Note: the PDK is modified. The flow below ran on IHP SG13G2 with a modified .lib file, in which the cells' delays, pin capacitances and power were randomly rescaled. The results are therefore not those of the original IHP SG13G2. The other PDK files (.lef, .gds, wire RC) are unchanged.

**config.mk**
```make
export PLATFORM = ihp-sg13g2
export DESIGN_NAME = lcd_arbiter_flat
export DESIGN_NICKNAME = d
export VERILOG_FILES = /design/src/rtl/lcd_arbiter_if.sv /design/src/rtl/lcd_arbiter.sv /design/src/flat_wrapper.sv
export SDC_FILE = /design/constraint.sdc
export NUM_CORES = 1
export LEC_CHECK = 0
export BUFFER_PORTS_ARGS = -buffer_cell sg13g2_buf_2
export CAP_MARGIN = 25
export CORE_ASPECT_RATIO = 1.1
export CORE_MARGIN = 25
export CORE_UTILIZATION = 38
export DETAILED_ROUTE_END_ITERATION = 6
export LIB_FILES = /design/modified/sg13g2_stdcell_typ_1p20V_25C.lib
export PLACE_DENSITY_LB_ADDON = 0.3
export SLEW_MARGIN = 10
export SYNTH_ARGS = -nofsm -noshare
export SYNTH_HDL_FRONTEND = slang
export SYNTH_SLANG_ARGS = --single-unit
```
**constraint.sdc**
```tcl
create_clock -name pclk -period 0.8 [get_ports pclk]
set_input_delay 0.16 -clock pclk [delete_from_list [all_inputs] [get_ports pclk]]
set_output_delay 0.16 -clock pclk [all_outputs]
set_load 0.02 [all_outputs]
```
**src/rtl/lcd_arbiter_if.sv**
```systemverilog
// LCD bus as seen between the arbiter (master) and lcd_interface (slave).
interface lcd_arbiter_if;
  logic        if_we;
  logic        if_wr;
  logic        if_rs;
  logic [15:0] if_data;
  logic        if_busy;
  logic        if_ok;

  modport master (output if_we, if_wr, if_rs, if_data, input if_busy, if_ok);
  modport slave  (input if_we, if_wr, if_rs, if_data, output if_busy, if_ok);
endinterface

```
**src/rtl/lcd_arbiter.sv**
```systemverilog
// Shares the LCD bus between the init sequencer, the CPU and the fill engine.
// Optional macro LCD_ARB_FILL_EN enables arbitration of the fill-engine port.
module lcd_arbiter #(
  parameter int MAX_BURST     = 64,
  parameter int SETTLE_CYCLES = 1
) (
  input  logic        pclk,
  input  logic        rst,
  input  logic        init_finish,
  input  logic        init_we,
  input  logic        init_wr,
  input  logic        init_rs,
  input  logic [15:0] init_data,
  output logic        init_ok,
  input  logic        cpu_req,
  input  logic        cpu_we,
  input  logic        cpu_wr,
  input  logic        cpu_rs,
  input  logic [15:0] cpu_data,
  output logic        cpu_gnt,
  output logic        cpu_busy,
  output logic        cpu_ok,
  input  logic        fill_req,
  input  logic        fill_we,
  input  logic        fill_rs,
  input  logic [15:0] fill_data,
  output logic        fill_gnt,
  output logic        fill_busy,
  output logic        fill_ok,
  lcd_arbiter_if.master lcd
);
  typedef enum logic [1:0] {ST_INIT, ST_IDLE, ST_SETTLE, ST_GRANT} state_t;

  localparam logic [3:0] SETTLE_LD = 4'(SETTLE_CYCLES);
  localparam logic [7:0] BURST_MAX = 8'(MAX_BURST);

  state_t      state_q, state_d;
  logic        owner_q, owner_d;
  logic        last_q, last_d;
  logic [3:0]  settle_q, settle_d;
  logic [7:0]  burst_q, burst_d;
  logic        cpu_gnt_q, cpu_gnt_d;
  logic        fill_gnt_q, fill_gnt_d;

  logic        fill_req_eff;
  logic        limit_en;
  logic        own_req, other_req;
  logic        own_we, own_wr, own_rs;
  logic [15:0] own_data;
  logic        own_busy, own_ok;

`ifdef LCD_ARB_FILL_EN
  assign fill_req_eff = fill_req;
  assign limit_en     = 1'b1;
`else
  logic unused_fill_req;
  assign unused_fill_req = fill_req;
  assign fill_req_eff    = 1'b0;
  assign limit_en        = 1'b0;
`endif

  always_comb begin
    own_req   = owner_q ? fill_req_eff : cpu_req;
    other_req = owner_q ? cpu_req : fill_req_eff;
    own_we    = owner_q ? fill_we : cpu_we;
    own_wr    = owner_q ? 1'b1 : cpu_wr;
    own_rs    = owner_q ? fill_rs : cpu_rs;
    own_data  = owner_q ? fill_data : cpu_data;
  end

  // Bus routing and per-port status are combinational from state and owner.
  always_comb begin
    lcd.if_we   = 1'b0;
    lcd.if_wr   = 1'b1;
    lcd.if_rs   = 1'b0;
    lcd.if_data = 16'h0000;
    init_ok     = 1'b0;
    own_busy    = 1'b1;
    own_ok      = 1'b0;
    cpu_busy    = 1'b1;
    cpu_ok      = 1'b0;
    fill_busy   = 1'b1;
    fill_ok     = 1'b0;
    case (state_q)
      ST_INIT: begin
        lcd.if_we   = init_we;
        lcd.if_wr   = init_wr;
        lcd.if_rs   = init_rs;
        lcd.if_data = init_data;
        init_ok     = lcd.if_ok;
      end
      ST_SETTLE: begin
        lcd.if_wr   = own_wr;
        lcd.if_rs   = own_rs;
        lcd.if_data = own_data;
      end
      ST_GRANT: begin
        lcd.if_we   = own_we;
        lcd.if_wr   = own_wr;
        lcd.if_rs   = own_rs;
        lcd.if_data = own_data;
        // A pending re-init stalls the owner while its last transfer drains.
        own_busy    = init_finish ? lcd.if_busy : 1'b1;
        own_ok      = lcd.if_ok;
      end
      default: ;
    endcase
    if (state_q == ST_SETTLE || state_q == ST_GRANT) begin
      if (owner_q) begin
        fill_busy = own_busy;
        fill_ok   = own_ok;
      end else begin
        cpu_busy  = own_busy;
        cpu_ok    = own_ok;
      end
    end
  end

  always_comb begin
    state_d  = state_q;
    owner_d  = owner_q;
    last_d   = last_q;
    settle_d = settle_q;
    burst_d  = burst_q;
    case (state_q)
      ST_INIT: begin
        if (init_finish) state_d = ST_IDLE;
      end
      ST_IDLE: begin
        if (!init_finish) begin
          state_d = ST_INIT;
        end else if (cpu_req || fill_req_eff) begin
          // On a tie, the requester that did not own the bus last wins.
          owner_d  = (cpu_req && fill_req_eff) ? ~last_q : fill_req_eff;
          settle_d = SETTLE_LD;
          burst_d  = 8'd0;
          state_d  = ST_SETTLE;
        end
      end
      ST_SETTLE: begin
        settle_d = settle_q - 4'd1;
        if (!init_finish) state_d = ST_INIT;
        else if (settle_q <= 4'd1) state_d = ST_GRANT;
      end
      ST_GRANT: begin
        if (lcd.if_ok && burst_q != BURST_MAX) burst_d = burst_q + 8'd1;
        if (!init_finish) begin
          if (!lcd.if_busy) state_d = ST_INIT;
        end else if (!lcd.if_busy && !lcd.if_we &&
                     (!own_req || (limit_en && burst_q == BURST_MAX && other_req))) begin
          state_d = ST_IDLE;
          last_d  = owner_q;
        end
      end
      default: state_d = ST_INIT;
    endcase
    cpu_gnt_d  = (state_d == ST_SETTLE || state_d == ST_GRANT) && !owner_d;
    fill_gnt_d = (state_d == ST_SETTLE || state_d == ST_GRANT) &&  owner_d;
  end

  always_ff @(posedge pclk) begin
    if (rst) begin
      state_q    <= ST_INIT;
      owner_q    <= 1'b0;
      last_q     <= 1'b1;
      settle_q   <= 4'd0;
      burst_q    <= 8'd0;
      cpu_gnt_q  <= 1'b0;
      fill_gnt_q <= 1'b0;
    end else begin
      state_q    <= state_d;
      owner_q    <= owner_d;
      last_q     <= last_d;
      settle_q   <= settle_d;
      burst_q    <= burst_d;
      cpu_gnt_q  <= cpu_gnt_d;
      fill_gnt_q <= fill_gnt_d;
    end
  end

  assign cpu_gnt  = cpu_gnt_q;
  assign fill_gnt = fill_gnt_q;
endmodule

```
**src/flat_wrapper.sv**
```systemverilog
// flat-port wrapper written by rule: the top's interface ports become plain ports
module lcd_arbiter_flat 
#(
  parameter int MAX_BURST     = 64,
  parameter int SETTLE_CYCLES = 1
)
  (pclk, rst, init_finish, init_we, init_wr, init_rs, init_data, init_ok, cpu_req, cpu_we, cpu_wr, cpu_rs, cpu_data, cpu_gnt, cpu_busy, cpu_ok, fill_req, fill_we, fill_rs, fill_data, fill_gnt, fill_busy, fill_ok, lcd_if_we, lcd_if_wr, lcd_if_rs, lcd_if_data, lcd_if_busy, lcd_if_ok);
  lcd_arbiter_if lcd_i ();
  input  logic pclk;
  input  logic rst;
  input  logic init_finish;
  input  logic init_we;
  input  logic init_wr;
  input  logic init_rs;
  input  logic [15:0] init_data;
  output logic init_ok;
  input  logic cpu_req;
  input  logic cpu_we;
  input  logic cpu_wr;
  input  logic cpu_rs;
  input  logic [15:0] cpu_data;
  output logic cpu_gnt;
  output logic cpu_busy;
  output logic cpu_ok;
  input  logic fill_req;
  input  logic fill_we;
  input  logic fill_rs;
  input  logic [15:0] fill_data;
  output logic fill_gnt;
  output logic fill_busy;
  output logic fill_ok;
  output wire logic [$bits(lcd_i.if_we)-1:0] lcd_if_we;
  output wire logic [$bits(lcd_i.if_wr)-1:0] lcd_if_wr;
  output wire logic [$bits(lcd_i.if_rs)-1:0] lcd_if_rs;
  output wire logic [$bits(lcd_i.if_data)-1:0] lcd_if_data;
  input wire logic [$bits(lcd_i.if_busy)-1:0] lcd_if_busy;
  input wire logic [$bits(lcd_i.if_ok)-1:0] lcd_if_ok;
  assign lcd_if_we = lcd_i.if_we;
  assign lcd_if_wr = lcd_i.if_wr;
  assign lcd_if_rs = lcd_i.if_rs;
  assign lcd_if_data = lcd_i.if_data;
  assign lcd_i.if_busy = lcd_if_busy;
  assign lcd_i.if_ok = lcd_if_ok;
  lcd_arbiter #(.MAX_BURST(MAX_BURST), .SETTLE_CYCLES(SETTLE_CYCLES)) u_core (.pclk(pclk), .rst(rst), .init_finish(init_finish), .init_we(init_we), .init_wr(init_wr), .init_rs(init_rs), .init_data(init_data), .init_ok(init_ok), .cpu_req(cpu_req), .cpu_we(cpu_we), .cpu_wr(cpu_wr), .cpu_rs(cpu_rs), .cpu_data(cpu_data), .cpu_gnt(cpu_gnt), .cpu_busy(cpu_busy), .cpu_ok(cpu_ok), .fill_req(fill_req), .fill_we(fill_we), .fill_rs(fill_rs), .fill_data(fill_data), .fill_gnt(fill_gnt), .fill_busy(fill_busy), .fill_ok(fill_ok), .lcd(lcd_i));
endmodule
```
**ihp-sg13g2_excerpts/config.mk**
```make
# Some lines of ihp-sg13g2/config.mk
# A value set with ?= is a default, which the design's own settings replace.
export DONT_USE_CELLS += \
sg13g2_lgcp_1 \
sg13g2_sighold \
sg13g2_slgcp_1 \
sg13g2_dfrbp_2
export MIN_ROUTING_LAYER    ?= Metal2
export MAX_ROUTING_LAYER    ?= Metal5
```
**ihp-sg13g2_excerpts/tech.lef**
```lef
# Some lines of ihp-sg13g2/lef/sg13g2_tech.lef
LAYER Metal2
  TYPE ROUTING ;
  DIRECTION VERTICAL ;
  PITCH 0.48 ;
  WIDTH 0.20 ;
END Metal2
LAYER Metal3
  TYPE ROUTING ;
  DIRECTION HORIZONTAL ;
  PITCH 0.42 ;
  WIDTH 0.20 ;
END Metal3
LAYER Metal4
  TYPE ROUTING ;
  DIRECTION VERTICAL ;
  PITCH 0.48 ;
  WIDTH 0.20 ;
END Metal4
LAYER Metal5
  TYPE ROUTING ;
  DIRECTION HORIZONTAL ;
  PITCH 0.42 ;
  WIDTH 0.20 ;
END Metal5
# Some lines of ihp-sg13g2/lef/sg13g2_stdcell.lef
SITE CoreSite
  CLASS CORE ;
  SIZE 0.48 BY 3.78 ;
END CoreSite
```
**ihp-sg13g2_excerpts/setRC.tcl**
```tcl
# Some lines of ihp-sg13g2/setRC.tcl
# Resistance in kohm and capacitance in pF, per um of wire. Final timing uses extracted values instead.
set_layer_rc -layer Metal2 -resistance 2.53519E-03 -capacitance 1.69121E-04
set_layer_rc -layer Metal3 -resistance 1.54329E-03 -capacitance 1.82832E-04
set_layer_rc -layer Metal4 -resistance 6.31424E-04 -capacitance 1.66454E-04
set_layer_rc -layer Metal5 -resistance 6.84051E-04 -capacitance 8.57431E-05
set_wire_rc -signal -resistance 2.07259E-03 -capacitance 1.73072E-04
set_wire_rc -clock -resistance 2.48603E-03 -capacitance 1.44812E-04
```
**ihp-sg13g2_excerpts/modified/cells.lib**
```liberty
/* Modified .lib (not the original IHP SG13G2 values) */
/* Excerpt of the modified library that the flow read. It holds, for a selection of cell families,
   the type with the most instances after synthesis (run 1). Some cells of the worst setup path
   after layout (run 1) are included. Some of that path's arcs have their delay table, with only the
   index points near the path's slews and loads. Where several tables fit an arc's edges, the
   slowest sets its delay; tables that set no delay on this path are left out. The other tables are
   samples, cut to their first index points. Other cells, attributes and tables are omitted. */
/* /design/modified/sg13g2_stdcell_typ_1p20V_25C.lib (modified) */
library (sg13g2_stdcell_typ_1p20V_25C) {
  delay_model : table_lookup;
  capacitive_load_unit (1,pf);
  leakage_power_unit : "1pW";
  time_unit : "1ns";
  voltage_unit : "1V";
  nom_voltage : 1.2;
  power_lut_template (POWER_7x7ds1) {
    variable_1 : input_transition_time;
    variable_2 : total_output_net_capacitance;
  }
  lu_table_template (TIMING_DELAY_7x7ds1) {
    variable_1 : input_net_transition;
    variable_2 : total_output_net_capacitance;
  }
  power_lut_template (passive_POWER_7x1ds1) {
    variable_1 : input_transition_time;
  }
  cell (sg13g2_a22oi_1) {
    area : 10.8486;
    cell_leakage_power : 81.9304;
    pin (Y) {
      direction : "output";
      function : "!((A1*A2)+(B1*B2))";
      timing () {
        related_pin : "A2";
        timing_sense : negative_unate;
        timing_type : combinational;
        when : "(A1 * B1)";
        cell_fall (TIMING_DELAY_7x7ds1) {
          index_1 ("0.0186, 0.0966");
          index_2 ("0.001, 0.0234");
          values ( \
            "0.0420926, 0.124716", \
            "0.0683569, 0.157195" \
          );
        }
      }
      internal_power () {
        related_pin : "B2";
        rise_power (POWER_7x7ds1) {
          index_1 ("0.0186, 0.0966");
          index_2 ("0.001, 0.0234");
          values ( \
            "0.00197188, 0.00215808", \
            "0.00177009, 0.00198577" \
          );
        }
      }
    }
    pin (A1) {
      direction : "input";
      capacitance : 0.00325879;
      rise_capacitance : 0.0032346;
      fall_capacitance : 0.00328298;
    }
    pin (A2) {
      direction : "input";
      capacitance : 0.00325047;
      rise_capacitance : 0.00330441;
      fall_capacitance : 0.00319655;
    }
    pin (B1) {
      direction : "input";
      capacitance : 0.00318976;
      rise_capacitance : 0.0033338;
      fall_capacitance : 0.00304573;
    }
    pin (B2) {
      direction : "input";
      capacitance : 0.00316616;
      rise_capacitance : 0.00323273;
      fall_capacitance : 0.0030996;
    }
  }
  cell (sg13g2_and2_1) {
    area : 9.072;
    cell_leakage_power : 105.96;
    pin (X) {
      direction : "output";
      function : "(A*B)";
      timing () {
        related_pin : "A";
        timing_sense : positive_unate;
        timing_type : combinational;
        cell_rise (TIMING_DELAY_7x7ds1) {
          index_1 ("0.0186, 0.0966");
          index_2 ("0.001, 0.0234");
          values ( \
            "0.0563529, 0.11482", \
            "0.0837141, 0.143008" \
          );
        }
      }
    }
    pin (A) {
      direction : "input";
      capacitance : 0.00256799;
      rise_capacitance : 0.00256981;
      fall_capacitance : 0.00256615;
    }
    pin (B) {
      direction : "input";
      capacitance : 0.00256148;
      rise_capacitance : 0.00261539;
      fall_capacitance : 0.00250757;
    }
  }
  cell (sg13g2_buf_2) {
    area : 9.072;
    cell_leakage_power : 108.927;
    pin (X) {
      direction : "output";
      function : "A";
    }
    pin (A) {
      direction : "input";
      capacitance : 0.00293357;
      rise_capacitance : 0.00298256;
      fall_capacitance : 0.00288458;
    }
  }
  cell (sg13g2_buf_8) {
    area : 23.5872;
    pin (X) {
      direction : "output";
      function : "A";
      timing () {
        related_pin : "A";
        timing_sense : positive_unate;
        timing_type : combinational;
        cell_rise (TIMING_DELAY_7x7ds1) {
          index_1 ("0.0186, 0.0966");
          index_2 ("0.001, 0.1872, 0.312");
          values ( \
            "0.054753, 0.126137, 0.169126", \
            "0.0918049, 0.164341, 0.207185" \
          );
        }
      }
    }
    pin (A) {
      direction : "input";
      capacitance : 0.00959367;
      rise_capacitance : 0.00975391;
      fall_capacitance : 0.00943345;
    }
  }
  cell (sg13g2_dfrbpq_1) {
    area : 48.9888;
    cell_leakage_power : 224.627;
    pin (Q) {
      direction : "output";
      function : "IQ";
    }
    pin (CLK) {
      direction : "input";
      capacitance : 0.00254811;
      rise_capacitance : 0.0027318;
      fall_capacitance : 0.00233379;
      internal_power () {
        rise_power (passive_POWER_7x1ds1) {
          index_1 ("0.0186, 0.0966");
          values ( \
            "0.013698, 0.013219" \
          );
        }
      }
    }
    pin (D) {
      direction : "input";
      capacitance : 0.00130605;
      rise_capacitance : 0.00129677;
      fall_capacitance : 0.00131534;
    }
    pin (RESET_B) {
      direction : "input";
      capacitance : 0.00467973;
      rise_capacitance : 0.00468886;
      fall_capacitance : 0.00467211;
    }
    ff (IQ,IQN) {
      clear : "RESET_B'";
      clocked_on : "CLK";
      next_state : "D";
    }
  }
  cell (sg13g2_dfrbpq_2) {
    area : 50.8032;
    pin (Q) {
      direction : "output";
      function : "IQ";
      timing () {
        related_pin : "CLK";
        timing_sense : non_unate;
        timing_type : rising_edge;
        cell_fall (TIMING_DELAY_7x7ds1) {
          index_1 ("0.0186, 0.0966");
          index_2 ("0.001, 0.0468");
          values ( \
            "0.108417, 0.14896", \
            "0.132842, 0.173338" \
          );
        }
      }
    }
    pin (CLK) {
      direction : "input";
      capacitance : 0.00255674;
      rise_capacitance : 0.00274074;
      fall_capacitance : 0.00234205;
    }
    pin (D) {
      direction : "input";
      capacitance : 0.00130942;
      rise_capacitance : 0.00130026;
      fall_capacitance : 0.00131858;
    }
    pin (RESET_B) {
      direction : "input";
      capacitance : 0.00472026;
      rise_capacitance : 0.00472979;
      fall_capacitance : 0.00471232;
    }
    ff (IQ,IQN) {
      clear : "RESET_B'";
      clocked_on : "CLK";
      next_state : "D";
    }
  }
  cell (sg13g2_inv_1) {
    area : 5.4432;
    cell_leakage_power : 30.2415;
    pin (Y) {
      direction : "output";
      function : "!(A)";
      timing () {
        related_pin : "A";
        timing_sense : negative_unate;
        timing_type : combinational;
        cell_rise (TIMING_DELAY_7x7ds1) {
          index_1 ("0.0186, 0.0966");
          index_2 ("0.001, 0.0234");
          values ( \
            "0.0133671, 0.055183", \
            "0.0258917, 0.0827964" \
          );
        }
      }
    }
    pin (A) {
      direction : "input";
      capacitance : 0.00326889;
      rise_capacitance : 0.00332789;
      fall_capacitance : 0.00320991;
    }
  }
  cell (sg13g2_mux2_1) {
    area : 18.144;
    cell_leakage_power : 133.023;
    pin (X) {
      direction : "output";
      function : "(!S*A0)+(S*A1)";
      timing () {
        related_pin : "A0";
        timing_sense : positive_unate;
        timing_type : combinational;
        cell_rise (TIMING_DELAY_7x7ds1) {
          index_1 ("0.0186, 0.0966");
          index_2 ("0.001, 0.0234, 0.039");
          values ( \
            "0.0521009, 0.0986729, 0.127947", \
            "0.0755211, 0.122313, 0.15165" \
          );
        }
      }
      internal_power () {
        related_pin : "S";
        rise_power (POWER_7x7ds1) {
          index_1 ("0.0186, 0.0966");
          index_2 ("0.001, 0.0234");
          values ( \
            "0.00644451, 0.00671473", \
            "0.00637966, 0.00663618" \
          );
        }
      }
    }
    pin (A0) {
      direction : "input";
      capacitance : 0.00305861;
      rise_capacitance : 0.00310531;
      fall_capacitance : 0.00301189;
    }
    pin (A1) {
      direction : "input";
      capacitance : 0.00317307;
      rise_capacitance : 0.00321959;
      fall_capacitance : 0.00312655;
    }
    pin (S) {
      direction : "input";
      capacitance : 0.00555534;
      rise_capacitance : 0.00560625;
      fall_capacitance : 0.00550443;
    }
  }
  cell (sg13g2_nand2_1) {
    area : 7.2576;
    cell_leakage_power : 40.6228;
    pin (Y) {
      direction : "output";
      function : "!(A*B)";
      timing () {
        related_pin : "A";
        timing_sense : negative_unate;
        timing_type : combinational;
        cell_rise (TIMING_DELAY_7x7ds1) {
          index_1 ("0.0186, 0.0966");
          index_2 ("0.001, 0.0234");
          values ( \
            "0.0156754, 0.0599336", \
            "0.0301569, 0.089364" \
          );
        }
      }
    }
    pin (A) {
      direction : "input";
      capacitance : 0.0024819;
      rise_capacitance : 0.00251777;
      fall_capacitance : 0.00244603;
    }
    pin (B) {
      direction : "input";
      capacitance : 0.00256118;
      rise_capacitance : 0.00266259;
      fall_capacitance : 0.00245977;
    }
  }
  cell (sg13g2_nor2_1) {
    area : 7.2576;
    cell_leakage_power : 38.1448;
    pin (Y) {
      direction : "output";
      function : "!(A+B)";
    }
    pin (A) {
      direction : "input";
      capacitance : 0.0035576;
      rise_capacitance : 0.00352425;
      fall_capacitance : 0.00359094;
    }
    pin (B) {
      direction : "input";
      capacitance : 0.0034153;
      rise_capacitance : 0.00350154;
      fall_capacitance : 0.00332905;
    }
  }
  cell (sg13g2_nor2_2) {
    area : 10.8864;
    pin (Y) {
      direction : "output";
      function : "!(A+B)";
      timing () {
        related_pin : "B";
        timing_sense : negative_unate;
        timing_type : combinational;
        cell_rise (TIMING_DELAY_7x7ds1) {
          index_1 ("0.0186, 0.0966");
          index_2 ("0.001, 0.0234, 0.039");
          values ( \
            "0.0388261, 0.124146, 0.181219", \
            "0.0644811, 0.166552, 0.224906" \
          );
        }
      }
    }
    pin (A) {
      direction : "input";
      capacitance : 0.00678988;
      rise_capacitance : 0.00673639;
      fall_capacitance : 0.00684338;
    }
    pin (B) {
      direction : "input";
      capacitance : 0.00655705;
      rise_capacitance : 0.00672881;
      fall_capacitance : 0.00638529;
    }
  }
  cell (sg13g2_o21ai_1) {
    area : 9.072;
    cell_leakage_power : 98.7792;
    pin (Y) {
      direction : "output";
      function : "!((A1+A2)*B1)";
      timing () {
        related_pin : "A1";
        timing_sense : negative_unate;
        timing_type : combinational;
        cell_rise (TIMING_DELAY_7x7ds1) {
          index_1 ("0.0186, 0.0966");
          index_2 ("0.001, 0.0234");
          values ( \
            "0.0808782, 0.270589", \
            "0.115371, 0.309799" \
          );
        }
      }
    }
    pin (A1) {
      direction : "input";
      capacitance : 0.00387728;
      rise_capacitance : 0.00398381;
      fall_capacitance : 0.00377076;
    }
    pin (A2) {
      direction : "input";
      capacitance : 0.00384169;
      rise_capacitance : 0.00405667;
      fall_capacitance : 0.00362671;
    }
    pin (B1) {
      direction : "input";
      capacitance : 0.00369107;
      rise_capacitance : 0.00379456;
      fall_capacitance : 0.00358759;
    }
  }
  cell (sg13g2_or2_1) {
    area : 9.072;
    cell_leakage_power : 57.4475;
    pin (X) {
      direction : "output";
      function : "(A+B)";
      timing () {
        related_pin : "A";
        timing_sense : positive_unate;
        timing_type : combinational;
        cell_rise (TIMING_DELAY_7x7ds1) {
          index_1 ("0.0186, 0.0966");
          index_2 ("0.001, 0.0234");
          values ( \
            "0.0597487, 0.129681", \
            "0.0991422, 0.16963" \
          );
        }
      }
    }
    pin (A) {
      direction : "input";
      capacitance : 0.00291312;
      rise_capacitance : 0.00290197;
      fall_capacitance : 0.00292426;
    }
    pin (B) {
      direction : "input";
      capacitance : 0.0027106;
      rise_capacitance : 0.00277177;
      fall_capacitance : 0.00264942;
    }
  }
  cell (sg13g2_tiehi) {
    area : 7.2576;
    cell_leakage_power : 47.0335;
    pin (L_HI) {
      direction : "output";
      function : "1";
    }
  }
}
```
(results with the modified .lib)
# Word-level counts from Yosys, hierarchy flattened
# Cells that the tools add are included.
[word_totals]
ff_bits = 9
inputBits = 63
word_cells = 64
[classes]
n_addsub = 1
magnitude_cmp = 1
n_eq_ne = 7
mux = 36
n_reduce_logical = 14
[ops]
columns = ["op", "n"]
rows = [
  ["one-hot mux 16 bit (2 select lines)", 1],
  ["2-to-1 mux 1 bit", 19],
  ["2-to-1 mux 16 bit", 1],
  ["2-to-1 mux 2 bit", 8],
  ["equality test 2 bit, second input constant", 4],
  ["2-to-1 mux 4 bit", 2],
  ["one-hot mux 2 bit (4 select lines)", 1],
  ["one-hot mux 4 bit (2 select lines)", 1],
  ["one-hot mux 1 bit (2 select lines)", 3],
  ["less-or-equal comparator 4 x 1 -> 1 bit, second input constant", 1],
  ["logical AND 1 bit", 4],
  ["logical NOT 1 bit", 4],
  ["inequality test 2 bit, second input constant", 2],
  ["subtractor 4 x 1 -> 4 bit, second input constant", 1],
  ["AND reduction 3 bit", 1],
  ["equality test 2 x 1 -> 1 bit, second input constant", 1],
  ["logical NOT 2 bit", 1],
  ["logical OR 1 bit", 2],
  ["nonzero test 2 bit", 1],
  ["OR reduction 2 bit", 1],
]

# Longest topological paths before layout
# Gate-level depths: netlist (run 1).
[logic_depth]
ltp_word = 11
ltp_mapped = 5

# Least setup slack after synthesis (run 1)
# Ideal clock, no wire load.
[synth_path]
path_type = "register to output"
from = "register u_core.state_q[1]"
to = "output cpu_ok"
t_arrival_ps = 614
required_time_ps = 640
setup_slack_ps = 26
stages_incl_launch_ff = 5
n_path_buf = 2
path_cell_list = "dfrbpq_1 -> buf_8 -> buf_1 -> nand3_1 -> nor2_1"
[synth_via]
elab_chain_cells = 4
[synth_lines]
columns = ["element", "line", "source"]
rows = [
  ["from (decl)", "lcd_arbiter.sv:37", "state_t state_q, state_d;"],
  ["from (signal assigned)", "lcd_arbiter.sv:171", "state_q <= state_d;"],
  ["equality test 2 bit", "lcd_arbiter.sv:84, lcd_arbiter.sv:108", ""],
  ["2-to-1 mux 1 bit", "lcd_arbiter.sv:84", "case (state_q)"],
  ["2-to-1 mux 1 bit", "lcd_arbiter.sv:109", "if (owner_q) begin"],
  ["2-to-1 mux 1 bit (*)", "lcd_arbiter.sv:108", "if (state_q == ST_SETTLE || state_q == ST_GRANT) begin"],
  ["to (decl)", "flat_wrapper.sv:24", "output logic cpu_ok;"],
]
# Mark *: on every way between the ends. The rest lies on a longest branch, timed or not.

# Final worst setup path (run 1)
[layout_path]
from = "register u_core.state_q[1]"
to = "output lcd_if_data[13]"
[layout_via]
elab_chain_cells = 3
[layout_lines]
columns = ["element", "line", "source"]
rows = [
  ["equality test 2 bit", "lcd_arbiter.sv:84", ""],
  ["OR reduction 2 bit (no line)", "-", ""],
  ["one-hot mux 16 bit (2 select lines) (*)", "lcd_arbiter.sv:84", ""],
  ["to (decl)", "flat_wrapper.sv:35", "output wire logic [$bits(lcd_i.if_data)-1:0] lcd_if_data;"],
]
# Marked as above.

# The excerpt's cells in the synthesized netlist (run 1)
[synth_cell_usage]
columns = ["cell_type", "n", "total_area_um2"]
rows = [
  ["inv_1", 20, 108.9],
  ["mux2_1", 19, 344.7],
  ["a22oi_1", 18, 195.3],
  ["dfrbpq_1", 9, 440.9],
  ["nor2_1", 9, 65.3],
  ["nand2_1", 6, 43.5],
  ["buf_2", 4, 36.3],
  ["and2_1", 3, 27.2],
  ["or2_1", 3, 27.2],
  ["buf_8", 2, 47.2],
  ["o21ai_1", 1, 9.1],
  ["tiehi", 1, 7.3],
  ["other types (17)", 34, 373.8],
  ["total", 129, 1726.6],
]

# Cell delays on the worst setup path of the routed design (run 1)
# Loads are pin plus wire capacitance. Wire resistance can move a delay away from a plain table lookup.
[layout_path_start]
path_type = "register to output"
launch_clk_at_ns = 0.1558
[layout_path_arcs]
columns = ["cell_type", "arc", "edge_in_out", "wire_delay_in_ns", "in_slew_ns", "fanout", "load_cap_pF", "arc_delay_ns", "out_arrival_ns"]
rows = [
  ["dfrbpq_2", "CLK to Q", "rise to fall", 0.0000, 0.0539, 3, 0.0262, 0.1414, 0.2972],
  ["nor2_2", "B to Y", "fall to rise", 0.0005, 0.0343, 1, 0.0127, 0.0902, 0.3879],
  ["buf_8", "A to X", "rise to rise", 0.0001, 0.0870, 5, 0.0408, 0.1024, 0.4905],
  ["buf_8", "A to X", "rise to rise", 0.0008, 0.0345, 7, 0.0362, 0.0757, 0.5669],
  ["a22oi_1", "A2 to Y", "rise to fall", 0.0005, 0.0304, 1, 0.0072, 0.0693, 0.6367],
  ["inv_1", "A to Y", "fall to rise", 0.0001, 0.0574, 1, 0.0126, 0.0451, 0.6818],
  ["buf_8", "A to X", "rise to rise", 0.0002, 0.0416, 1, 0.0264, 0.0753, 0.7574],
]
[layout_capture]
t_arrival_ns = 0.7579
required_time_ns = 0.6400
setup_slack_ns = -0.1179

(results with the modified .lib)
==> flow_metrics.env, run 1 <==
export IMPL_outcome="complete, but fails checks"
export IMPL_violations="negative setup slack"
export IMPL_dpl_worst_slack_ps=-0.634
export IMPL_io_pins=89
export IMPL_metal2_length_um=4030
export IMPL_worstPathMaxFanout=7
export IMPL_drt_total_wl_um=6970
export IMPL_worstHoldPathType="in2reg"
export IMPL_ys_ff_latch=9
export IMPL_die_h_um=121
export IMPL_drv_fanout=0
export IMPL_grt_max_degree=9
export IMPL_fin_crit_sh=1.15
export IMPL_htree_levels=1
export IMPL_initial_core_util=0.398
export IMPL_hpwl_um=5490
export IMPL_cp_arrival_ps=760
export IMPL_dr_first_iter_drc_count=98
export IMPL_setup_viol=25
export IMPL_antenna_left=0
export IMPL_syn_area_mm2=0.00173
export IMPL_ys_flop_type="dfrbpq_1"
export IMPL_pwr_share_comb=0.326
export IMPL_cts_buffers=3
export IMPL_antenna_found_initial=0
export IMPL_p_leak_nw=73.1
export IMPL_cp_cell_sequence="nor2_2 -> buf_8 -> buf_8 -> a22oi_1 -> inv_1 -> buf_8"
export IMPL_post_route_util=0.736
export IMPL_grtUsageTotal=0.0678
export IMPL_multi_input_area_mm2=0.00108
export IMPL_switchingPower_mw=0.306
export IMPL_timing_final_ws_setup_ps=-118
export IMPL_final_nets=306
export IMPL_drc=0
export IMPL_crit_top_cell="buf_8"
export IMPL_wl_per_cell_um=28.8
export IMPL_maxSlewViolCount=0
export IMPL_fp_coreArea_mm2=0.00434
export IMPL_synth_xor_xnor_area_share=0
export IMPL_dr_pass1_iters=4
export IMPL_nFillCells=204
export IMPL_seqPwrFrac=0.556
export IMPL_seq_area_um2=446
export IMPL_cp_start_kind="flip-flop"
export IMPL_intPower_mw=1.08
export IMPL_place_congestion=0.600
export IMPL_layout_drive_gt1_share=0.500
export IMPL_cts_tree="done"
export IMPL_port_buffers=87
export IMPL_die_x_um=114
export IMPL_die_area_mm2=0.0138
export IMPL_crit_type="reg2out"
export IMPL_maxCapViolations=0
export IMPL_diodes=0
export IMPL_fmax_mhz=1090
export IMPL_cts_buffer_depth=2
export IMPL_grt_setup_unrepaired="true"
export IMPL_rows=18
export IMPL_wl_metal3_um=2700
export IMPL_muxShareOfSynthArea=0.200
export IMPL_cp_end_kind="output pin"
export IMPL_swShare=0.221
export IMPL_wl_metal4_um=243
export IMPL_ys_seq_area_frac=0.255
export IMPL_ys_warnings_count=1
export IMPL_synth_comb_area_leader="simple AND/OR/NAND/NOR gates"
export IMPL_clockPowerShare=0.118
export IMPL_synth_simple_area_share=0.226
export IMPL_finalCriticalPeriod_ps=918
export IMPL_cts_sinks=9
export IMPL_required_ps=640
export IMPL_synth_compound_area_share=0.187
export IMPL_dpl_instance_area_mm2=0.00268
export IMPL_clkTransAtPathRegs_ps=50
export IMPL_syn2layout_area_growth_pct=85.0
export IMPL_yosysUniqueCellTypes=29
export IMPL_tap_cells=0
export IMPL_skew_ps=6.67
export IMPL_grt_pass1_vias=1274
export IMPL_worst_pin_slew_ps=155
export IMPL_design_area_mm2=0.00320
export IMPL_clk_latency_ps=160
export IMPL_cp_slowest_cell="dfrbpq_2"
export IMPL_hold_viol=0
export IMPL_vdd_drop_max_uv=4160
export IMPL_grt_pass1_wl_um=9660
export IMPL_vias=1317
export IMPL_cts_root_buffer="buf_2"
export IMPL_power_density_mw_per_mm2=435
export IMPL_slowest_delay_ps=140
export IMPL_synth_area_per_cell_um2=13.4
export IMPL_syn_inst=129
export IMPL_viasPerCell=5.44
export IMPL_grt_ovfl_total=0
export IMPL_maxSlewHeadroom=0.938
[area by class of cell]
| class | instances | share of cell area |
|---|---|---|
| Inverter | 20 | 0.0346 |
| Timing Repair Buffer | 110 | 0.455 |
| Sequential cell | 9 | 0.140 |
| Multi-Input combinational cell | 90 | 0.339 |
| Tie cell | 9 | 0.0204 |
| Clock buffer | 4 | 0.0108 |
[cells by family (layout without fill, tap and decap cells)]
kind of cell | Yosys count | count (layout)
AO/OA/AOI/OAI | 30 | 30
buffers and inverters | 29 | 134
flip-flops | 9 | 9
multiplexers | 19 | 19
other | 1 | 9
AND/OR/NAND/NOR | 41 | 41
[stage by stage]
| stage | setup TNS, ps | std cells | hold slack (ps) | total power [mW] |
|---|---|---|---|---|
| after floorplan | 0 | 137 | 188 | 0.929 |
| after global placement | 0 | 230 | 203 | 1.10 |
| after detailed placement | -0.941 | 230 | 207 | 1.11 |
| after CTS | -2100 | 241 | 140 | 1.38 |
| after global routing | -3510 | 242 | 136 | 1.44 |
| final | -2260 | 242 | 148 | 1.39 |
[synth_stat cells (2+ instances only)]
| cell | instances | share of area |
|---|---|---|
| nor3_1 | 2 | 0.011 |
| and2_1 | 3 | 0.016 |
| a22oi_1 | 18 | 0.11 |
| nor2_1 | 9 | 0.038 |
| or2_1 | 3 | 0.016 |
| nand3_1 | 5 | 0.026 |
| a21o_1 | 2 | 0.015 |
| buf_8 | 2 | 0.027 |
| a21oi_1 | 7 | 0.037 |
| nor2b_1 | 3 | 0.016 |
| buf_1 | 2 | 0.0084 |
| dfrbpq_1 | 9 | 0.26 |
| nand2_1 | 6 | 0.025 |
| mux2_1 | 19 | 0.20 |
| nor3_2 | 3 | 0.028 |
| buf_2 | 4 | 0.021 |
| inv_1 | 20 | 0.063 |
[layer usage]
metal / vias up / part of all wire / GRT usage
Metal1: 673 / - / -
Metal2: 598 / 0.58 / 0.186
Metal3: 46 / 0.39 / 0.0943
Metal4: 0 / 0.035 / 0.00244
Metal5: - / 0 / 0
[worst paths after layout]
kind,from,endpoint,slack (ps),cells past startpoint
max reg2reg,u_core.state_q[1],u_core.state_q[1],0,7
max,u_core.state_q[1],lcd_if_data[13],-120,6
min reg2reg,u_core.settle_q[3],u_core.settle_q[3],210,2
min,rst,u_core.settle_q[3],150,2
[layout by cell type, fill, tap and decap left out, types with 2 or more instances in the layout]
master	n
buf_1	8
nor2b_1	2
a21oi_1	7
nand3_1	5
nand2_2	2
nor3_2	4
inv_1	19
dfrbpq_2	3
dfrbpq_1	6
nand2_1	4
nor2_1	7
mux2_1	19
or2_1	3
a21o_1	2
buf_2	73
buf_8	32
nor2_2	2
a22oi_1	18
and2_1	3
tiehi	9
[power groups by stage]
stage               registers, mW  clock network [mW]  logic [mW]
floorplan                   0.780                   0       0.149
global placement            0.781                   0       0.324
detailed placement          0.781                   0       0.331
CTS                         0.772               0.169       0.438
global route                0.771               0.188       0.480
finish                      0.772               0.164       0.453
[critical path, delay by kind of cell, from the launching register on]
kind                   cells  cell delay, ps
AOI/OAI and AO/OA          1              70
DFF                        1             140
buffers and inverters      4             310
and+or+nand+nor            1              90
[state kept, by name (all words and copies together), names as in the netlist]
| register | count |
|---|---|
| u_core.cpu_gnt | 1 |
| u_core.fill_gnt | 1 |
| u_core.owner_q | 1 |
| u_core.settle_q | 4 |
| u_core.state_q | 2 |
[timing repair]
item | in CTS | in global routing
setup buffers | 7 | 4
hold buffers | 0 | 0
pin swaps | 6 | 11
endpoints found under the setup margin | 25 | 31
resized for setup | 34 | 9
No activity file was read; power rests on OpenSTA's default activity.
==> run 2: changes to the inputs <==
Settings changed: ABC_AREA set to 1, CORE_MARGIN 25 to 30, CORE_UTILIZATION 38 to 39.
(results with the modified .lib)
==> run 2 against run 1 <==
Die area rose by 23%. Utilization fell by 7.9 points. Worst setup slack got worse by 4.0 ps. Largest power group unchanged. The flow still finishes with violations (negative setup slack). Sequential power rose by 1%. Highest routed layer unchanged. Critical endpoint is now lcd_if_we. Register-to-register slack barely moved. First-iteration DRC count fell by 49%. Sequential share of layout area rose by 0.32 points. Flip-flop and latch count did not move. Combinational power fell by 8.6%. Critical path depth rose by 1.
==> flow_metrics.env, run 2 <==
export IMPL_largest_register_ffs=4
export IMPL_layout_common_cells="buf_2, inv_1, nand2b_1"
export IMPL_swShare=0.220
export IMPL_syn_inst=188
export IMPL_cp_arrival_ps=760
export IMPL_hold_ws_ps=144
export IMPL_post_route_util=0.656
export IMPL_wl_per_cell_um=22.8
export IMPL_syn_area_mm2=0.00192
export IMPL_r2r_start="u_core.state_q[1]"
export IMPL_reg2reg_depth=12
export IMPL_ys_ff_latch=9
export IMPL_worst_pin_slew_ps=187
export IMPL_metal2_length_um=3750
export IMPL_cts_tree="done"
export IMPL_skew_ps=3.16
export IMPL_pwr_share_comb=0.292
export IMPL_cts_buffer_depth=2
export IMPL_ys_flop_type="dfrbpq_1"
export IMPL_outcome="complete, but fails checks"
export IMPL_io_pins=89
export IMPL_synth_top_cell_area_share=0.229
export IMPL_cts_buffers=3
export IMPL_wl_metal4_um=88
export IMPL_clkTransAtPathRegs_ps=40
export IMPL_largest_registers="u_core.settle_q: 4 flops, u_core.state_q: 2 flops"
export IMPL_dpl_cell_count=289
export IMPL_r2r_end="u_core.cpu_gnt"
export IMPL_grt_pass1_vias=1281
export IMPL_cp_start_kind="flip-flop"
export IMPL_grt_ovfl_total=0
export IMPL_ys_seq_area_frac=0.229
export IMPL_ys_warnings_count=1
export IMPL_cts_root_buffer="buf_4"
export IMPL_antenna_found_initial=0
export IMPL_synth_area_leader_cell="dfrbpq_1"
export IMPL_diodes=0
export IMPL_cp_end_kind="output pin"
export IMPL_top_register="u_core.settle_q"
export IMPL_yosysMostFrequentCell="inv_1"
export IMPL_hold_depth=3
export IMPL_finalCriticalPeriod_ps=922
export IMPL_required_ps=640
export IMPL_nFillCells=288
export IMPL_viasPerCell=4.66
export IMPL_intPower_mw=1.11
export IMPL_cts_sinks=9
export IMPL_seqPwrFrac=0.551
export IMPL_hp_start="rst"
export IMPL_ys_top_cells_by_count="inv_1, nand2b_1, nand3_1"
export IMPL_fin_cells=304
export IMPL_synth_area_leaders="dfrbpq_1, nand2b_1, nand3_1, inv_1, o21ai_1"
export IMPL_place_congestion=0.588
export IMPL_dr_pass1_iters=4
export IMPL_dpl_instance_area_mm2=0.00284
export IMPL_p_leak_nw=85.6
export IMPL_initial_core_util=0.404
export IMPL_vdd_drop_max_uv=5280
export IMPL_grt_pass1_wl_um=9090
export IMPL_setup_tns_ps=-2340
export IMPL_p_total_mw=1.42
export IMPL_grtUsageTotal=0.0499
export IMPL_antenna_left=0
export IMPL_fin_crit_sh=1.15
export IMPL_switchingPower_mw=0.313
export IMPL_port_buffers=87
export IMPL_worstPathMaxFanout=5
export IMPL_crit_type="reg2out"
export IMPL_grt_setup_unrepaired="true"
export IMPL_design_area_mm2=0.00312
export IMPL_rows=19
export IMPL_maxSlewViolCount=0
export IMPL_tap_cells=0
export IMPL_hold_viol=0
export IMPL_die_h_um=134
export IMPL_power_density_mw_per_mm2=455
export IMPL_drt_total_wl_um=6930
export IMPL_dr_first_iter_drc_count=50
export IMPL_die_x_um=127
export IMPL_yosysUniqueCellTypes=16
export IMPL_rrSetupSlack_ps=-10
export IMPL_clk_latency_ps=160
export IMPL_vias=1417
export IMPL_final_common_cell="buf_2"
export IMPL_fmax_mhz=1080
export IMPL_htree_levels=1
export IMPL_grt_max_degree=9
export IMPL_hpwl_um=5890
export IMPL_timing_final_ws_setup_ps=-122
export IMPL_violations="negative setup slack"
export IMPL_setup_viol=25
export IMPL_worstHoldPathType="in2reg"
export IMPL_syn2layout_area_growth_pct=62.5
export IMPL_synth_area_per_cell_um2=10.2
export IMPL_maxCapViolations=0
export IMPL_die_area_mm2=0.0170
export IMPL_drc=0
export IMPL_maxSlewHeadroom=0.925
export IMPL_final_nets=368
export IMPL_drv_fanout=0
export IMPL_wl_metal3_um=3100
export IMPL_clockPowerShare=0.158
export IMPL_fp_coreArea_mm2=0.00476
export IMPL_min_to="u_core.settle_q[2]"
export IMPL_dpl_worst_slack_ps=30.5
export IMPL_layout_drive_gt1_share=0.401
==> run 2: cell types whose count changed after synthesis, moves of 7 or more <==
cell / before / now
a22oi_1: 18 / 0
a21oi_1: 7 / 0
inv_1: 20 / 46
nor2_1: 9 / 0
nand2_1: 6 / 21
nand3_1: 5 / 31
mux2_1: 19 / 0
nand2b_1: 1 / 35
o21ai_1: 1 / 21
==> run 2: worst max-delay path by stage <==
| stage | startpoint | to | slack (ps) | cells past startpoint |
|---|---|---|---|---|
| 6_report | u_core.state_q[1] | lcd_if_we | -120 | 7 |
| 4_1_cts | u_core.state_q[1] | lcd_if_data[2] | -130 | 5 |
| 2_1_floorplan | u_core.state_q[1] | lcd_if_data[10] | 60 | 5 |
| 3_3_place_gp | u_core.state_q[1] | lcd_if_data[15] | 40 | 5 |
| 5_1_grt | u_core.state_q[1] | lcd_if_data[8] | -170 | 5 |
| 3_5_place_dp | u_core.state_q[1] | lcd_if_data[9] | 30 | 5 |
==> run 2: layout make-up <==
cell class / count / area (µm²) / area share
clock buffer: 4 / 50.8 / 0.0163
sequential: 9 / 446 / 0.143
timing repair buffer: 112 / 1180 / 0.379
tie: 9 / 65.3 / 0.0209
inverter: 51 / 296 / 0.0947
multi-input combinational: 119 / 1080 / 0.346
==> run 2: kinds of logic after synthesis <==
| family | count (synthesis) | synth area share |
|---|---|---|
| AND/OR/NAND/NOR | 95 | 0.437 |
| buffers and inverters | 59 | 0.211 |
| AO/OA/AOI/OAI | 24 | 0.119 |
| flip-flops | 9 | 0.229 |
| other | 1 | 0.00378 |
==> run 2: repair_timing <==
action                     4_1_cts  5_1_grt
cloned                           0        0
setup endpoints to repair       23       25
resized for setup               16        6
setup buffers                    6        5
hold buffers                     0        0
pin swaps                        2        2
==> run 2: metal layers <==
metal / vias to the layer above / global-route usage / share of wire
Metal1: 799 / - / -
Metal2: 591 / 0.123 / 0.54
Metal3: 27 / 0.0816 / 0.45
Metal4: 0 / 0 / 0.013
Metal5: - / 0 / 0
==> run 2: power groups by stage <==
| stage | Combinational [mW] | Sequential (mW) | Clock (mW) |
|---|---|---|---|
| 2_1_floorplan | 0.199 | 0.788 | 0 |
| 3_3_place_gp | 0.362 | 0.788 | 0 |
| 3_5_place_dp | 0.365 | 0.789 | 0 |
| 4_1_cts | 0.401 | 0.781 | 0.229 |
| 5_1_grt | 0.447 | 0.782 | 0.245 |
| 6_report | 0.414 | 0.781 | 0.224 |
==> run 2: worst max-delay path: stages (launching register included) <==
cell	delay, ps
dfrbpq_2	130
buf_1	80
buf_8	80
nand2_2	40
inv_2	40
nand3_1	100
nand2_2	50
buf_8	70
==> run 3: changes to the inputs <==
Settings changed: CORE_UTILIZATION 39 to 40, CTS_BUF_LIST set to sg13g2_buf_4 sg13g2_buf_8, RECOVER_POWER set to 50.
(results with the modified .lib)
==> run 3 against run 2 <==
The flow still finishes with violations (negative setup slack). Via count fell by 2.6%. Clock skew fell by 2.5 ps. Worst setup slack improved by 18 ps. Final area fell by 2.7%. Cell count fell by 2.0%.
==> flow_metrics.env, run 3 (same netlist as run 2, synthesis figures left out) <==
export IMPL_outcome="complete, but fails checks"
export IMPL_violations="negative setup slack"
export IMPL_crit_top_cell="buf_2"
export IMPL_place_congestion=0.628
export IMPL_cts_hold_buf=0
export IMPL_power_density_mw_per_mm2=458
export IMPL_cts_buffer_depth=2
export IMPL_htree_levels=1
export IMPL_required_ps=640
export IMPL_drv_fanout=0
export IMPL_layout_common_cells="buf_2, inv_1, nand2b_1"
export IMPL_fin_crit_sh=1.13
export IMPL_hold_ws_ps=145
export IMPL_wl_metal4_um=90
export IMPL_fmax_mhz=1110
export IMPL_skew_ps=0.707
export IMPL_antenna_found_initial=0
export IMPL_viasPerCell=4.63
export IMPL_maxSlewViolCount=0
export IMPL_maxCapViolations=0
export IMPL_rows=19
export IMPL_grtUsageTotal=0.0532
export IMPL_reg2reg_depth=12
export IMPL_largest_register_ffs=4
export IMPL_cts_sinks=9
export IMPL_top_register="u_core.settle_q"
export IMPL_metal2_length_um=3690
export IMPL_hpwl_um=6040
export IMPL_grt_max_degree=9
export IMPL_slowest_delay_ps=140
export IMPL_drc=0
export IMPL_cp_cell_sequence="inv_2 -> nand2_2 -> buf_2 -> o21ai_1 -> buf_2"
export IMPL_maxSlewHeadroom=0.915
export IMPL_largest_registers="u_core.settle_q: 4 flops, u_core.state_q: 2 flops"
export IMPL_hold_viol=0
export IMPL_final_common_cell="buf_2"
export IMPL_cts_root_buffer="buf_4"
export IMPL_grt_setup_unrepaired="true"
export IMPL_layout_drive_gt1_share=0.389
export IMPL_dr_first_iter_drc_count=38
export IMPL_cts_tree="done"
export IMPL_cp_arrival_ps=740
export IMPL_drt_total_wl_um=6930
export IMPL_worstPathMaxFanout=6
export IMPL_cp_end_kind="output pin"
export IMPL_routed_top_layer="Metal4"
export IMPL_diodes=0
export IMPL_cp_start_kind="flip-flop"
export IMPL_grt_pass1_vias=1289
export IMPL_grt_ovfl_total=0
export IMPL_die_area_mm2=0.0167
export IMPL_worst_pin_slew_ps=214
export IMPL_antenna_left=0
export IMPL_timing_final_ws_setup_ps=-104
export IMPL_dpl_worst_slack_ps=40.5
export IMPL_hold_depth=3
export IMPL_die_h_um=133
export IMPL_worstHoldPathType="in2reg"
export IMPL_crit_type="reg2out"
export IMPL_p_leak_nw=87.0
export IMPL_io_pins=89
export IMPL_wl_per_cell_um=23.3
export IMPL_setup_viol=20
export IMPL_vdd_drop_max_uv=7930
export IMPL_finalCriticalPeriod_ps=904
export IMPL_cts_buffers=3
export IMPL_clk_latency_ps=160
export IMPL_tap_cells=0
export IMPL_die_x_um=126
export IMPL_wl_metal3_um=3150
export IMPL_dr_pass1_iters=4
export IMPL_dpl_cell_count=290
export IMPL_fp_coreArea_mm2=0.00472
export IMPL_clkTransAtPathRegs_ps=40
export IMPL_post_route_util=0.643
export IMPL_grt_pass1_wl_um=9440
export IMPL_syn2layout_area_growth_pct=58.1
export IMPL_fin_cells=298
export IMPL_vias=1380
export IMPL_cp_slowest_cell="dfrbpq_2"
export IMPL_final_nets=362
export IMPL_port_buffers=87
export IMPL_initial_core_util=0.407
## run 3: cell count changes in the layout (fill, tap and decap cells not counted)
cell,before,now
buf_1,13,9
buf_4,6,4
buf_8,12,11
inv_1,43,45
inv_2,7,6
nand2_1,18,20
nand2_2,8,6
## run 3: path summary, 6_finish.rpt
kind,slack (ps),startpoint,to
worst max-delay path,-100,u_core.state_q[1],lcd_if_data[4]
worst min-delay path,140,rst,u_core.settle_q[2]
worst max register to register,40,u_core.state_q[1],u_core.cpu_gnt
worst min register to register,240,u_core.settle_q[3],u_core.settle_q[3]
## run 3: cell type report
type | instances | area, µm²
clock inverter | 1 | 5.44
sequential | 9 | 446
multi-input combinational | 119 | 1070
tie | 9 | 65.3
inverter | 51 | 294
timing repair buffer | 106 | 1110
fill | 287 | 1690
clock buffer | 3 | 43.5
## run 3: layer usage
layer	global-route usage	vias to the layer above
Metal1	-	790
Metal2	0.132	566
Metal3	0.0851	24
Metal4	0	0
Metal5	0	-
## run 3: power by group
group          internal [mW]  switching, mW  total (mW)
registers              0.777        0.00703       0.784
logic                  0.190          0.202       0.392
clock network          0.116         0.0989       0.215
## run 3: timing repair
action	4_1_cts	5_1_grt
setup buffers	4	0
endpoints found under the hold margin	0	0
setup endpoints to repair	22	23
pin swaps	3	4
resized for setup	22	1
## run 3: critical path, delay by kind of cell, from the launching register on
family                 cells  cell delay (ps)
DFF                        1              140
and+or+nand+nor            1               60
AOI/OAI and AO/OA          1              110
buffers and inverters      3              270
## run 3: per-stage QoR
stage	power, mW	TNS [ps]	cell area, µm²
2_1_floorplan	0.987	0	1980
3_3_place_gp	1.14	0	2810
3_5_place_dp	1.15	0	2810
4_1_cts	1.40	-1790	3030
5_1_grt	1.44	-2610	3040
6_report	1.39	-1610	3040
